[src/rtl/mips_loads_if.sv]
`default_nettype none
// ============================================================================
//  Module      : mips_loads_if
//  Description : Load-formatter bus: raw memory word, instruction, lanes and
//                rt value in; formatted load result and valid flag out.
//  Revision    : 1.0  initial release
// ============================================================================
interface mips_loads_if;
    logic [31:0] mem_in;
    logic [31:0] instruction;
    logic [3:0]  byteenable;
    logic [31:0] reg_in;
    logic [31:0] mem_out;
    logic        load_valid;

    modport master (
        output mem_in, instruction, byteenable, reg_in,
        input  mem_out, load_valid
    );

    modport slave (
        input  mem_in, instruction, byteenable, reg_in,
        output mem_out, load_valid
    );
endinterface
`default_nettype wire

[src/rtl/mips_loads.sv]
`default_nettype none
// ============================================================================
//  Module      : mips_loads
//  Description : Registered MIPS load-data formatter (byte/half extraction,
//                sign/zero extension, LWL/LWR merge), one cycle latency.
//  Revision    : 1.0  initial release
// ============================================================================
module mips_loads (
    input  wire logic     clk,
    input  wire logic     reset,
    mips_loads_if.slave   bus
);

    localparam logic [5:0] c_op_lb  = 6'h20;
    localparam logic [5:0] c_op_lh  = 6'h21;
    localparam logic [5:0] c_op_lwl = 6'h22;
    localparam logic [5:0] c_op_lw  = 6'h23;
    localparam logic [5:0] c_op_lbu = 6'h24;
    localparam logic [5:0] c_op_lhu = 6'h25;
    localparam logic [5:0] c_op_lwr = 6'h26;

    logic [5:0]  w_opcode;
    logic [31:0] w_mem;
    logic [31:0] w_rt;
    logic [7:0]  w_byte;
    logic        w_byte_ok;
    logic [15:0] w_half;
    logic        w_half_ok;
    logic [31:0] w_data;
    logic        w_valid;
    logic [31:0] r_mem_out;
    logic        r_load_valid;

    assign w_opcode = bus.instruction[31:26];
    assign w_mem    = bus.mem_in;
    assign w_rt     = bus.reg_in;

    always_comb begin
        w_byte    = 8'h00;
        w_byte_ok = 1'b1;
        case (bus.byteenable)
            4'b0001: w_byte = w_mem[7:0];
            4'b0010: w_byte = w_mem[15:8];
            4'b0100: w_byte = w_mem[23:16];
            4'b1000: w_byte = w_mem[31:24];
            default: w_byte_ok = 1'b0;
        endcase
    end

    always_comb begin
        w_half    = 16'h0000;
        w_half_ok = 1'b1;
        case (bus.byteenable)
            4'b0011: w_half = w_mem[15:0];
            4'b1100: w_half = w_mem[31:16];
            default: w_half_ok = 1'b0;
        endcase
    end

    always_comb begin
        w_data  = 32'h0000_0000;
        w_valid = 1'b0;
        case (w_opcode)
            c_op_lb: if (w_byte_ok) begin
                w_data  = {{24{w_byte[7]}}, w_byte};
                w_valid = 1'b1;
            end
            c_op_lbu: if (w_byte_ok) begin
                w_data  = {24'h000000, w_byte};
                w_valid = 1'b1;
            end
            c_op_lh: if (w_half_ok) begin
                w_data  = {{16{w_half[15]}}, w_half};
                w_valid = 1'b1;
            end
            c_op_lhu: if (w_half_ok) begin
                w_data  = {16'h0000, w_half};
                w_valid = 1'b1;
            end
            c_op_lw: if (bus.byteenable == 4'b1111) begin
                w_data  = w_mem;
                w_valid = 1'b1;
            end
            // LWL: low bytes of the memory word fill the top of rt
            c_op_lwl: begin
                w_valid = 1'b1;
                case (bus.byteenable)
                    4'b0001: w_data = {w_mem[7:0],  w_rt[23:0]};
                    4'b0011: w_data = {w_mem[15:0], w_rt[15:0]};
                    4'b0111: w_data = {w_mem[23:0], w_rt[7:0]};
                    4'b1111: w_data = w_mem;
                    default: w_valid = 1'b0;
                endcase
            end
            // LWR: high bytes of the memory word fill the bottom of rt
            c_op_lwr: begin
                w_valid = 1'b1;
                case (bus.byteenable)
                    4'b1000: w_data = {w_rt[31:8],  w_mem[31:24]};
                    4'b1100: w_data = {w_rt[31:16], w_mem[31:16]};
                    4'b1110: w_data = {w_rt[31:24], w_mem[31:8]};
                    4'b1111: w_data = w_mem;
                    default: w_valid = 1'b0;
                endcase
            end
            default: ;
        endcase
    end

    always_ff @(posedge clk) begin
        if (reset) begin
            r_mem_out    <= 32'h0000_0000;
            r_load_valid <= 1'b0;
        end else begin
            r_mem_out    <= w_data;
            r_load_valid <= w_valid;
        end
    end

    assign bus.mem_out    = r_mem_out;
    assign bus.load_valid = r_load_valid;

endmodule
`default_nettype wire

[src/flat_wrapper.sv]
// flat-port wrapper written by rule: the top's interface ports become plain ports
module mips_loads_flat 
  (clk, reset, bus_mem_in, bus_instruction, bus_byteenable, bus_reg_in, bus_mem_out, bus_load_valid);
  mips_loads_if bus_i ();
  input  wire logic clk;
  input  wire logic reset;
  input wire logic [$bits(bus_i.mem_in)-1:0] bus_mem_in;
  input wire logic [$bits(bus_i.instruction)-1:0] bus_instruction;
  input wire logic [$bits(bus_i.byteenable)-1:0] bus_byteenable;
  input wire logic [$bits(bus_i.reg_in)-1:0] bus_reg_in;
  output wire logic [$bits(bus_i.mem_out)-1:0] bus_mem_out;
  output wire logic [$bits(bus_i.load_valid)-1:0] bus_load_valid;
  assign bus_i.mem_in = bus_mem_in;
  assign bus_i.instruction = bus_instruction;
  assign bus_i.byteenable = bus_byteenable;
  assign bus_i.reg_in = bus_reg_in;
  assign bus_mem_out = bus_i.mem_out;
  assign bus_load_valid = bus_i.load_valid;
  mips_loads u_core (.clk(clk), .reset(reset), .bus(bus_i));
endmodule
[config.mk]
export PLATFORM = asap7
export DESIGN_NAME = mips_loads_flat
export DESIGN_NICKNAME = d
export VERILOG_FILES = /design/src/rtl/mips_loads_if.sv /design/src/rtl/mips_loads.sv /design/src/flat_wrapper.sv
export SDC_FILE = /design/constraint.sdc
export NUM_CORES = 1
export LEC_CHECK = 0
export BUFFER_PORTS_ARGS = -buffer_cell BUFx4_ASAP7_75t_R
export CORE_ASPECT_RATIO = 1.1
export CORE_MARGIN = 1
export CORE_UTILIZATION = 35
export CORNER = TC
export DETAILED_ROUTE_END_ITERATION = 6
export SKIP_CTS_REPAIR_TIMING = 1
export SYNTH_ARGS = -nofsm -noshare
export SYNTH_HDL_FRONTEND = slang
export SYNTH_SLANG_ARGS = --single-unit
[constraint.sdc]
# times in ps, capacitances in fF
create_clock -name clk -period 230 [get_ports clk]
set_input_delay 46 -clock clk [delete_from_list [all_inputs] [get_ports clk]]
set_output_delay 46 -clock clk [all_outputs]
set_load 3 [all_outputs]
==> results.md, run 1 <==
* TritonCTS Buffers at 5
* CTS tree: built
* Max-slew headroom at 82.44%
* Crit path from: bus_byteenable[2]
* DR iter-0 viols at 286
* DIE AREA at 205.0 um^2
* Via/cell ratio at 8.442
* Critical Path RT at 282 ps
* Finish-stage setup viols at 0
* Worst setup EP type: register
* Worst-path fanout max at 7
* Startpoint Class: primary input
* Slew @ Worst Pin at 56.18 ps
* Tmin final at 228.7 ps
* Final WL at 2008 um
* Vias in the first global route at 5461
* Finished Layout Cells at 727
* I/O Buffers at 108
* Grt total ovfl at 0
* I/O pins at 135
* Commonest non-fill, non-tap cell in the layout: BUFx4
* Die extent in y at 14.92 um
* Placed cell areas at 73.63 um^2
* Total GRT Usage at 11.40%
* Die X at 13.74 um
* Share of cells above drive strength 1 at 55.45%
* Per-cell routed wire length at 2.762 um
* Total number of vias at 6137
* Max-cap violations at 0
* HP Start: bus_reg_in[7]
* Run status: completed
* Routed Antenna Nets at 0
* Final-report hold violation count at 0
* Crit-path slowest cell: AO222x2
* Setup TNS at 0 ps
* DR WL M3 at 989 um
* Mean Syn Cell Area at 0.1149 um^2
* Area delta synth->final at 40.65%
* CP max stage delay at 40 ps
* RD Place Congestion at 0.6294
* Largest family of logic cells by synthesized area: compound AO/OA/AOI/OAI gates
* WS Path Type: in -> reg
* CTS H-tree depth at 2
* Yosys warning count at 1
* First-pass GRT wire length at 2962 um
* Simple-gate share of the synthesized area at 15.55%
* Unique cell type count in the Yosys netlist at 34
* DR top layer: M6
* Final Slew Violations at 0
* Standard-cell row count at 47
* Max Clock Freq at 4.373 GHz
* XOR/XNOR share of the synthesized area at 0.3021%
* #FFs+latches synth at 33
* Hpwl dp at 1583 um
* Hold Crit Class: in -> reg
* RSZ-0062 raised after global routing: true
* Peak VDD IR at 1984 uV
* CTS Buffer Depth at 2
* Largest net degree at the start of global routing at 30
* Starting density of the core at 35.87%
* Routed wl M4 at 267 um
* Pre-CTS WS at -58.32 ps
* Mapped cell area at 53.09 um^2
* Final setup margin at 1.323 ps
* Critical Path End: u_core.bus.mem_out[17]$_SDFF_PP0_
* M2 wire length at 649 um
* 1st-pass router iterations at 4
* Post-synthesis compound-gate area fraction at 55.53%
* Design Area, Final at 74.66 um^2
* Period utilization at 99.42%
* Area share of fa/ha/maj cells after synthesis at 0%
* Power Total at 0.4732 mW
* Most frequent cells in the layout: BUFx4 (113), AO21x1 (76), BUFx3 (72)
* Pwr dens at 6337 nW/um^2
* Filler cells at 828
* Diodes inserted at 0
* Gate Count Post-Synth at 462
* Area of the core at 148.0 um^2
* Clk slew on worst S/H paths at 20 ps
* Leak at 81.33 nW
* Root Buffer: BUFx4
* Nets at 734
* Drt drc at 0
* Sequential fraction of the synthesis area at 18.13%
* Syn nets at 564
* Critical path, cell by cell: BUFx4 > NOR2x2 > BUFx3 > AND2x2 > AO32x1 > AO21x1 > AO222x2 > OA21x2
* WP data arrival at 281 ps
* Sink Count at 33
* Dpl cells at 717
layer usage:
layer  GRT usage (%)  vias to the layer above
M7                 0                        -
M6            0.4640                        0
M5             3.839                        2
M4             2.293                      109
M3             23.96                      664
M2             24.67                     3152
M1                 -                     2210
per-stage QoR:
stage / util [%] / hold slack [ps]
6_report: 50.44 / 38.29
5_1_grt: 50.44 / 37.01
4_1_cts: 50.24 / 37.34
3_5_place_dp: 49.74 / 99.12
3_3_place_gp: 49.74 / 99.37
2_1_floorplan: - / 72.27
synth_stat cells (all sizes together):
library cell	n	area share, %
OAI21	2	0.44
NOR2	7	1.4
OA211	4	0.88
AO22	29	7.2
AO32	68	15
AND4	3	0.63
BUF	45	7.0
AO221	9	2.5
AND2	48	8.0
AOI22	2	0.55
NAND2	4	0.66
AND5	3	0.99
OA21	35	6.7
AND3	17	2.8
XOR2	1	0.30
AOI211	1	0.33
OR5	1	0.22
AOI21	1	0.22
AO21	76	13
INV	41	3.5
OR2	3	0.66
DFFHQN	33	18
AO222	28	9.2
OR3	1	0.16
critical path: cells and delay by family:
family	cells	cell delay (ps)
compound gates	4	121
buf+inv	2	58
simple gates	2	53
cell families after synthesis:
family / after synthesis
xor gates and xnor gates: 1
AOI/OAI and AO/OA: 255
DFF: 33
buffers and inverters: 86
and+or+nand+nor: 87
where the power goes:
part	internal (mW)	switching [mW]	leakage (nW)
clock	0.0520	0.0596	0.801
combinational	0.105	0.0873	73.3
sequential	0.169	0.0000246	7.21
state kept, by name, summed over array words and instances, names as in the netlist:
signal / cells
u_core.bus.load_valid: 1
u_core.bus.mem_out: 32
worst min path at each step:
stage | to | cells past startpoint
after global routing | u_core.bus.mem_out[7]$_SDFF_PP0_ | 4
after CTS | u_core.bus.mem_out[7]$_SDFF_PP0_ | 4
after global placement | u_core.bus.mem_out[7]$_SDFF_PP0_ | 4
after detailed placement | u_core.bus.mem_out[7]$_SDFF_PP0_ | 4
final | u_core.bus.mem_out[7]$_SDFF_PP0_ | 4
after floorplan | u_core.bus.mem_out[16]$_SDFF_PP0_ | 2
final cells by class:
class	count	area (um^2)	share of cell area [%]
timing repair buffer	206	21.08	28.24
inverter	41	1.910	2.558
multi-input combinational	345	38.58	51.67
tap	94	2.741	3.671
clock buffer	8	0.7290	0.9764
sequential	33	9.623	12.89
(Power assumes the default switching activity.)
==> run 2, diff against run 1 <==
==> constraint.sdc (replaced) <==
# times in ps, capacitances in fF
create_clock -name clk -period 230 [get_ports clk]
set_input_delay 11.5 -clock clk [delete_from_list [all_inputs] [get_ports clk]]
set_output_delay 11.5 -clock clk [all_outputs]
set_load 3 [all_outputs]
==> run 2 against run 1 <==
Net effect:
- global-route usage is essentially flat
- final area shrank 4.5%
- largest cell class unchanged
- critical path depth shrank 1
- hold slack lost 33 ps
- clock-buffer cell count is the same
- maximum frequency grew 12%
- first-iteration DRC count grew 7.3%
- non-clock buffer count shrank 22
- die area is the same
- clock power is essentially flat
==> results.md, run 2 (synthesis results as in run 1) <==
* Run status: completed
* Drt drc at 0 (unchanged)
* Clk slew on worst S/H paths at 19 ps (about the same)
* Max-cap violations at 0 (unchanged)
* Grt total ovfl at 0 (unchanged)
* Final-report hold violation count at 0 (unchanged)
* Placed cell areas at 70.60 um^2 (-4.1%)
* Area of the multi-input gates at 37.89 um^2 (-1.8%)
* First-pass GRT wire length at 2940 um (-0.74%)
* Area of the core at 148.0 um^2 (unchanged)
* Period utilization at 88.83% (-11 points)
* Standard-cell row count at 47 (unchanged)
* Finish-stage setup viols at 0 (unchanged)
* RD Place Congestion at 0.6179 (-1.8%)
* Pre-CTS WS at -34.24 ps (+24.09 ps)
* RSZ-0062 raised after global routing: false
* Worst-path fanout max at 14 (+7)
* Diodes inserted at 0 (unchanged)
* 1st-pass router iterations at 4 (unchanged)
* Tmin final at 204.3 ps (-24.36 ps)
* Startpoint Class: primary input
* Via/cell ratio at 8.582 (+1.7%)
* Leak at 76.59 nW (-5.8%)
* CTS Buffer Depth at 2 (unchanged)
* Hpwl dp at 1520 um (-3.9%)
* Final setup margin at 25.68 ps (+24.36 ps)
* I/O Buffers at 108 (unchanged)
* Final WL at 1966 um (-2.1%)
* Die X at 13.74 um (unchanged)
* DIE AREA at 205.0 um^2 (unchanged)
* DR iter-0 viols at 307 (+7.3%)
* I/O pins at 135 (unchanged)
* Commonest non-fill, non-tap cell in the layout: BUFx4
* Area delta synth->final at 34.36%
* CTS tree: built
* WS Path Type: in -> reg
* Max Clock Freq at 4.894 GHz (+12%)
* Root Buffer: BUFx4
* Worst setup EP type: register
* Critical Path RT at 273 ps (-9 ps)
* Vias in the first global route at 5322 (-2.5%)
* Largest net degree at the start of global routing at 34 (+13%)
* Filler cells at 794 (-4.1%)
* Max reg flops at 32 (unchanged)
* Design Area, Final at 71.33 um^2 (-4.5%)
* Final Slew Violations at 0 (unchanged)
* Share of cells above drive strength 1 at 52.87% (-2.6 points)
* Peak VDD IR at 1713 uV (-14%)
* CTS H-tree depth at 2 (unchanged)
* Total number of vias at 6033 (-1.7%)
* Nets at 710 (-3.3%)
* Pwr dens at 6414 nW/um^2 (+1.2%)
* Slew @ Worst Pin at 68.17 ps (+11.99 ps)
* Routed Antenna Nets at 0 (unchanged)
* Die extent in y at 14.92 um (unchanged)
* Hold Crit Class: in -> reg
* Per-cell routed wire length at 2.797 um (+1.3%)
* TritonCTS Buffers at 5 (unchanged)
* Starting density of the core at 35.87% (unchanged)
* Max-slew headroom at 78.70% (-3.7 points)
* Most frequent cells in the layout: BUFx4 (113), AO21x1 (76), AO32x1 (68)
* Total GRT Usage at 11.36% (-0.037 points)
* WP data arrival at 247 ps (-33 ps)
* Sink Count at 33 (unchanged)
* FF/Latch Area at 9.623 um^2 (unchanged)
## run 2: routing by layer
layer	GRT usage (%)	vias to the layer above	wire length, um
M1	-	2156	-
M2	23.86	3125	634
M3	24.17	652	980
M4	3.401	100	272
M5	3.419	0	78
M6	0	0	0
M7	0	-	0
## run 2: path summary, 6_finish.rpt
kind	startpoint	end	slack [ps]	cells after the start
max	bus_instruction[30]	u_core.bus.mem_out[4]$_SDFF_PP0_	26	7
min	bus_reg_in[7]	u_core.bus.mem_out[7]$_SDFF_PP0_	5	4
## run 2: power by group
group          switching (mW)  internal, mW  total, mW
logic                  0.0835        0.0951      0.179
clock network          0.0577        0.0520      0.110
registers           0.0000237         0.169      0.169
## run 2: final cells by class
class / instances / area share (%)
tap: 94 / 3.843
clock buffer: 8 / 1.022
inverter: 41 / 2.596
multi-input combinational: 343 / 53.13
sequential: 33 / 13.49
timing repair buffer: 184 / 25.92
## run 2: critical path, cell delays in order
cell    delay, ps
BUFx4          24
NOR2x2         16
AND5x2         43
AND4x2         62
OR2x4          41
AO32x1         25
OA21x2         22
## run 2: metrics by stage
stage                     util (%)  setup TNS [ps]  power (mW)  hold slack (ps)  cells
after floorplan                  -               0      0.2687            37.77    462
after global routing         48.19               0      0.4685            2.606    703
final                        48.19               0      0.4575            5.103    703
after CTS                    48.19               0      0.4562            3.695    703
after global placement       47.70          -810.6      0.3508            65.17    695
after detailed placement     47.70          -855.0      0.3514            65.13    695
==> run 3, diff against run 2 <==
CORE_ASPECT_RATIO = not set   (was 1.1)
SLEW_MARGIN = 20   (was not set)
==> run 3 against run 2 <==
Net effect:
- setup slack gained 3.3 ps
- first-iteration DRC count shrank 23%
- global-route usage shrank 0.10 points
- final area shrank 0.22%
- maximum frequency grew 1.7%
- critical path depth is the same
- via count is essentially flat
- clock power grew 22%
- utilization shrank 0.40 points
- largest power group unchanged
==> results.md, run 3 (synthesis results as in run 1) <==
* Leak at 76.36 nW (-0.30%)
* Slew @ Worst Pin at 68.43 ps (+0.2592 ps)
* Nets at 707 (-0.42%)
* Final WL at 1952 um (-0.71%)
* RD Place Congestion at 0.6050 (-2.1%)
* Max-slew headroom at 78.62% (-0.081 points)
* Total number of vias at 6027 (-0.099%)
* Pre-CTS WS at -29.89 ps (+4.347 ps)
* Placed cell areas at 70.22 um^2 (-0.54%)
* Root Buffer: BUFx4
* Area of the core at 148.9 um^2 (+0.62%)
* Hold Slack at 4.112 ps (-0.9908 ps)
* Max Clock Freq at 4.976 GHz (+1.7%)
* Total GRT Usage at 11.26% (-0.10 points)
* M3 Resource Use GR at 21.86% (-2.3 points)
* Area delta synth->final at 34.06%
* Final Slew Violations at 0 (unchanged)
* M2 GRT Util at 26.04% (+2.2 points)
* DR iter-0 viols at 236 (-23%)
* Die X at 14.32 um (+4.2%)
* Worst-path fanout max at 13 (-1)
* Hpwl dp at 1507 um (-0.91%)
* Finish-stage setup viols at 0 (unchanged)
* Max reg flops at 32 (unchanged)
* Design Area, Final at 71.17 um^2 (-0.22%)
* Run status: completed
* Finished Layout Cells at 696 (-1.0%)
* RSZ-0062 raised after global routing: false
* Drt drc at 0 (unchanged)
* Via/cell ratio at 8.659 (+0.91%)
* Vias in the first global route at 5324 (+0.038%)
* 1st-pass router iterations at 4 (unchanged)
* Diodes inserted at 0 (unchanged)
* Period utilization at 87.38% (-1.5 points)
* Pwr dens at 6760 nW/um^2 (+5.4%)
* Grt total ovfl at 0 (unchanged)
* Filler cells at 822 (+3.5%)
* Final-report hold violation count at 0 (unchanged)
* Dpl cells at 688 (-1.0%)
* Per-cell routed wire length at 2.805 um (+0.29%)
* Critical Path RT at 274 ps (+2 ps)
* Final setup margin at 29.02 ps (+3.337 ps)
* CTS Buffer Depth at 2 (unchanged)
* Global route hottest layer: M2
* GRT M4 Usage at 3.461% (+0.060 points)
* Clk slew on worst S/H paths at 22 ps (+2 ps)
* CTS tree: built
* Starting density of the core at 35.64% (-0.22 points)
* Area of the multi-input gates at 37.89 um^2 (unchanged)
* WP data arrival at 245 ps (-2 ps)
* Most frequent cells in the layout: BUFx4 (113), AO21x1 (76), AO32x1 (68)
* WS Path Type: in -> reg
* Util after Layout at 47.78% (-0.40 points)
* Peak VDD IR at 2150 uV (+26%)
* Max-cap violations at 0 (unchanged)
* Hold Crit Class: in -> reg
* Setup TNS at 0 ps (unchanged)
* Worst setup EP type: register
* CTS H-tree depth at 2 (unchanged)
* Largest net degree at the start of global routing at 34 (unchanged)
* Standard-cell row count at 45 (-4.3%)
* Commonest non-fill, non-tap cell in the layout: BUFx4
* DIE AREA at 204.9 um^2 (about the same)
* Startpoint Class: primary input
* First-pass GRT wire length at 2949 um (+0.31%)
* Die extent in y at 14.32 um (-4.0%)
* I/O pins at 135 (unchanged)
* Power Total at 0.4811 mW (+5.2%)
* Tmin final at 201.0 ps (-3.337 ps)
* I/O Buffers at 108 (unchanged)
* FF/Latch Area at 9.623 um^2 (unchanged)
* Routed Antenna Nets at 0 (unchanged)
* Share of cells above drive strength 1 at 52.64% (-0.23 points)
* Sink Count at 33 (unchanged)
* TritonCTS Buffers at 5 (unchanged)
[run 3: changes by cell type in the layout (fill, tap and decap cells not counted)]
cell,delta
BUFx2,-3
BUFx10,+1
BUFx3,-3
BUFx4f,+2
[run 3: path summary, 6_finish.rpt]
kind / startpoint / slack [ps] / endpoint / cells past startpoint
worst max-delay path: bus_instruction[30] / 29 / u_core.bus.mem_out[4]$_SDFF_PP0_ / 7
worst min-delay path: bus_reg_in[7] / 4 / u_core.bus.mem_out[7]$_SDFF_PP0_ / 4
[run 3: layout make-up]
| type | count | share of cell area (%) |
|---|---|---|
| timing repair buffer | 181 | 25.61 |
| clock buffer | 8 | 1.332 |
| inverter | 41 | 2.602 |
| multi-input combinational | 343 | 53.25 |
| tap | 90 | 3.688 |
| sequential | 33 | 13.52 |
[run 3: critical path: stages]
cell	delay, ps
BUFx4	24
NOR2x2	16
AND5x2	44
AND4x2	61
OR2x4	40
AO32x1	25
OA21x2	22
[run 3: where the power goes]
| part | leakage, nW | switching, mW | internal, mW | total (mW) |
|---|---|---|---|---|
| Combinational | 68.0 | 0.0835 | 0.0948 | 0.178 |
| Sequential | 7.21 | 0.0000246 | 0.169 | 0.169 |
| Clock | 1.18 | 0.0605 | 0.0732 | 0.134 |
| Total | 76.4 | 0.144 | 0.337 | 0.481 |
[run 3: per-layer routing]
metal	routed length, um	share of wire, %	vias up
M7	0	0	-
M6	3	0.15	0
M5	80	4.1	8
M4	278	14	110
M3	906	46	638
M2	684	35	3121
M1	-	-	2150
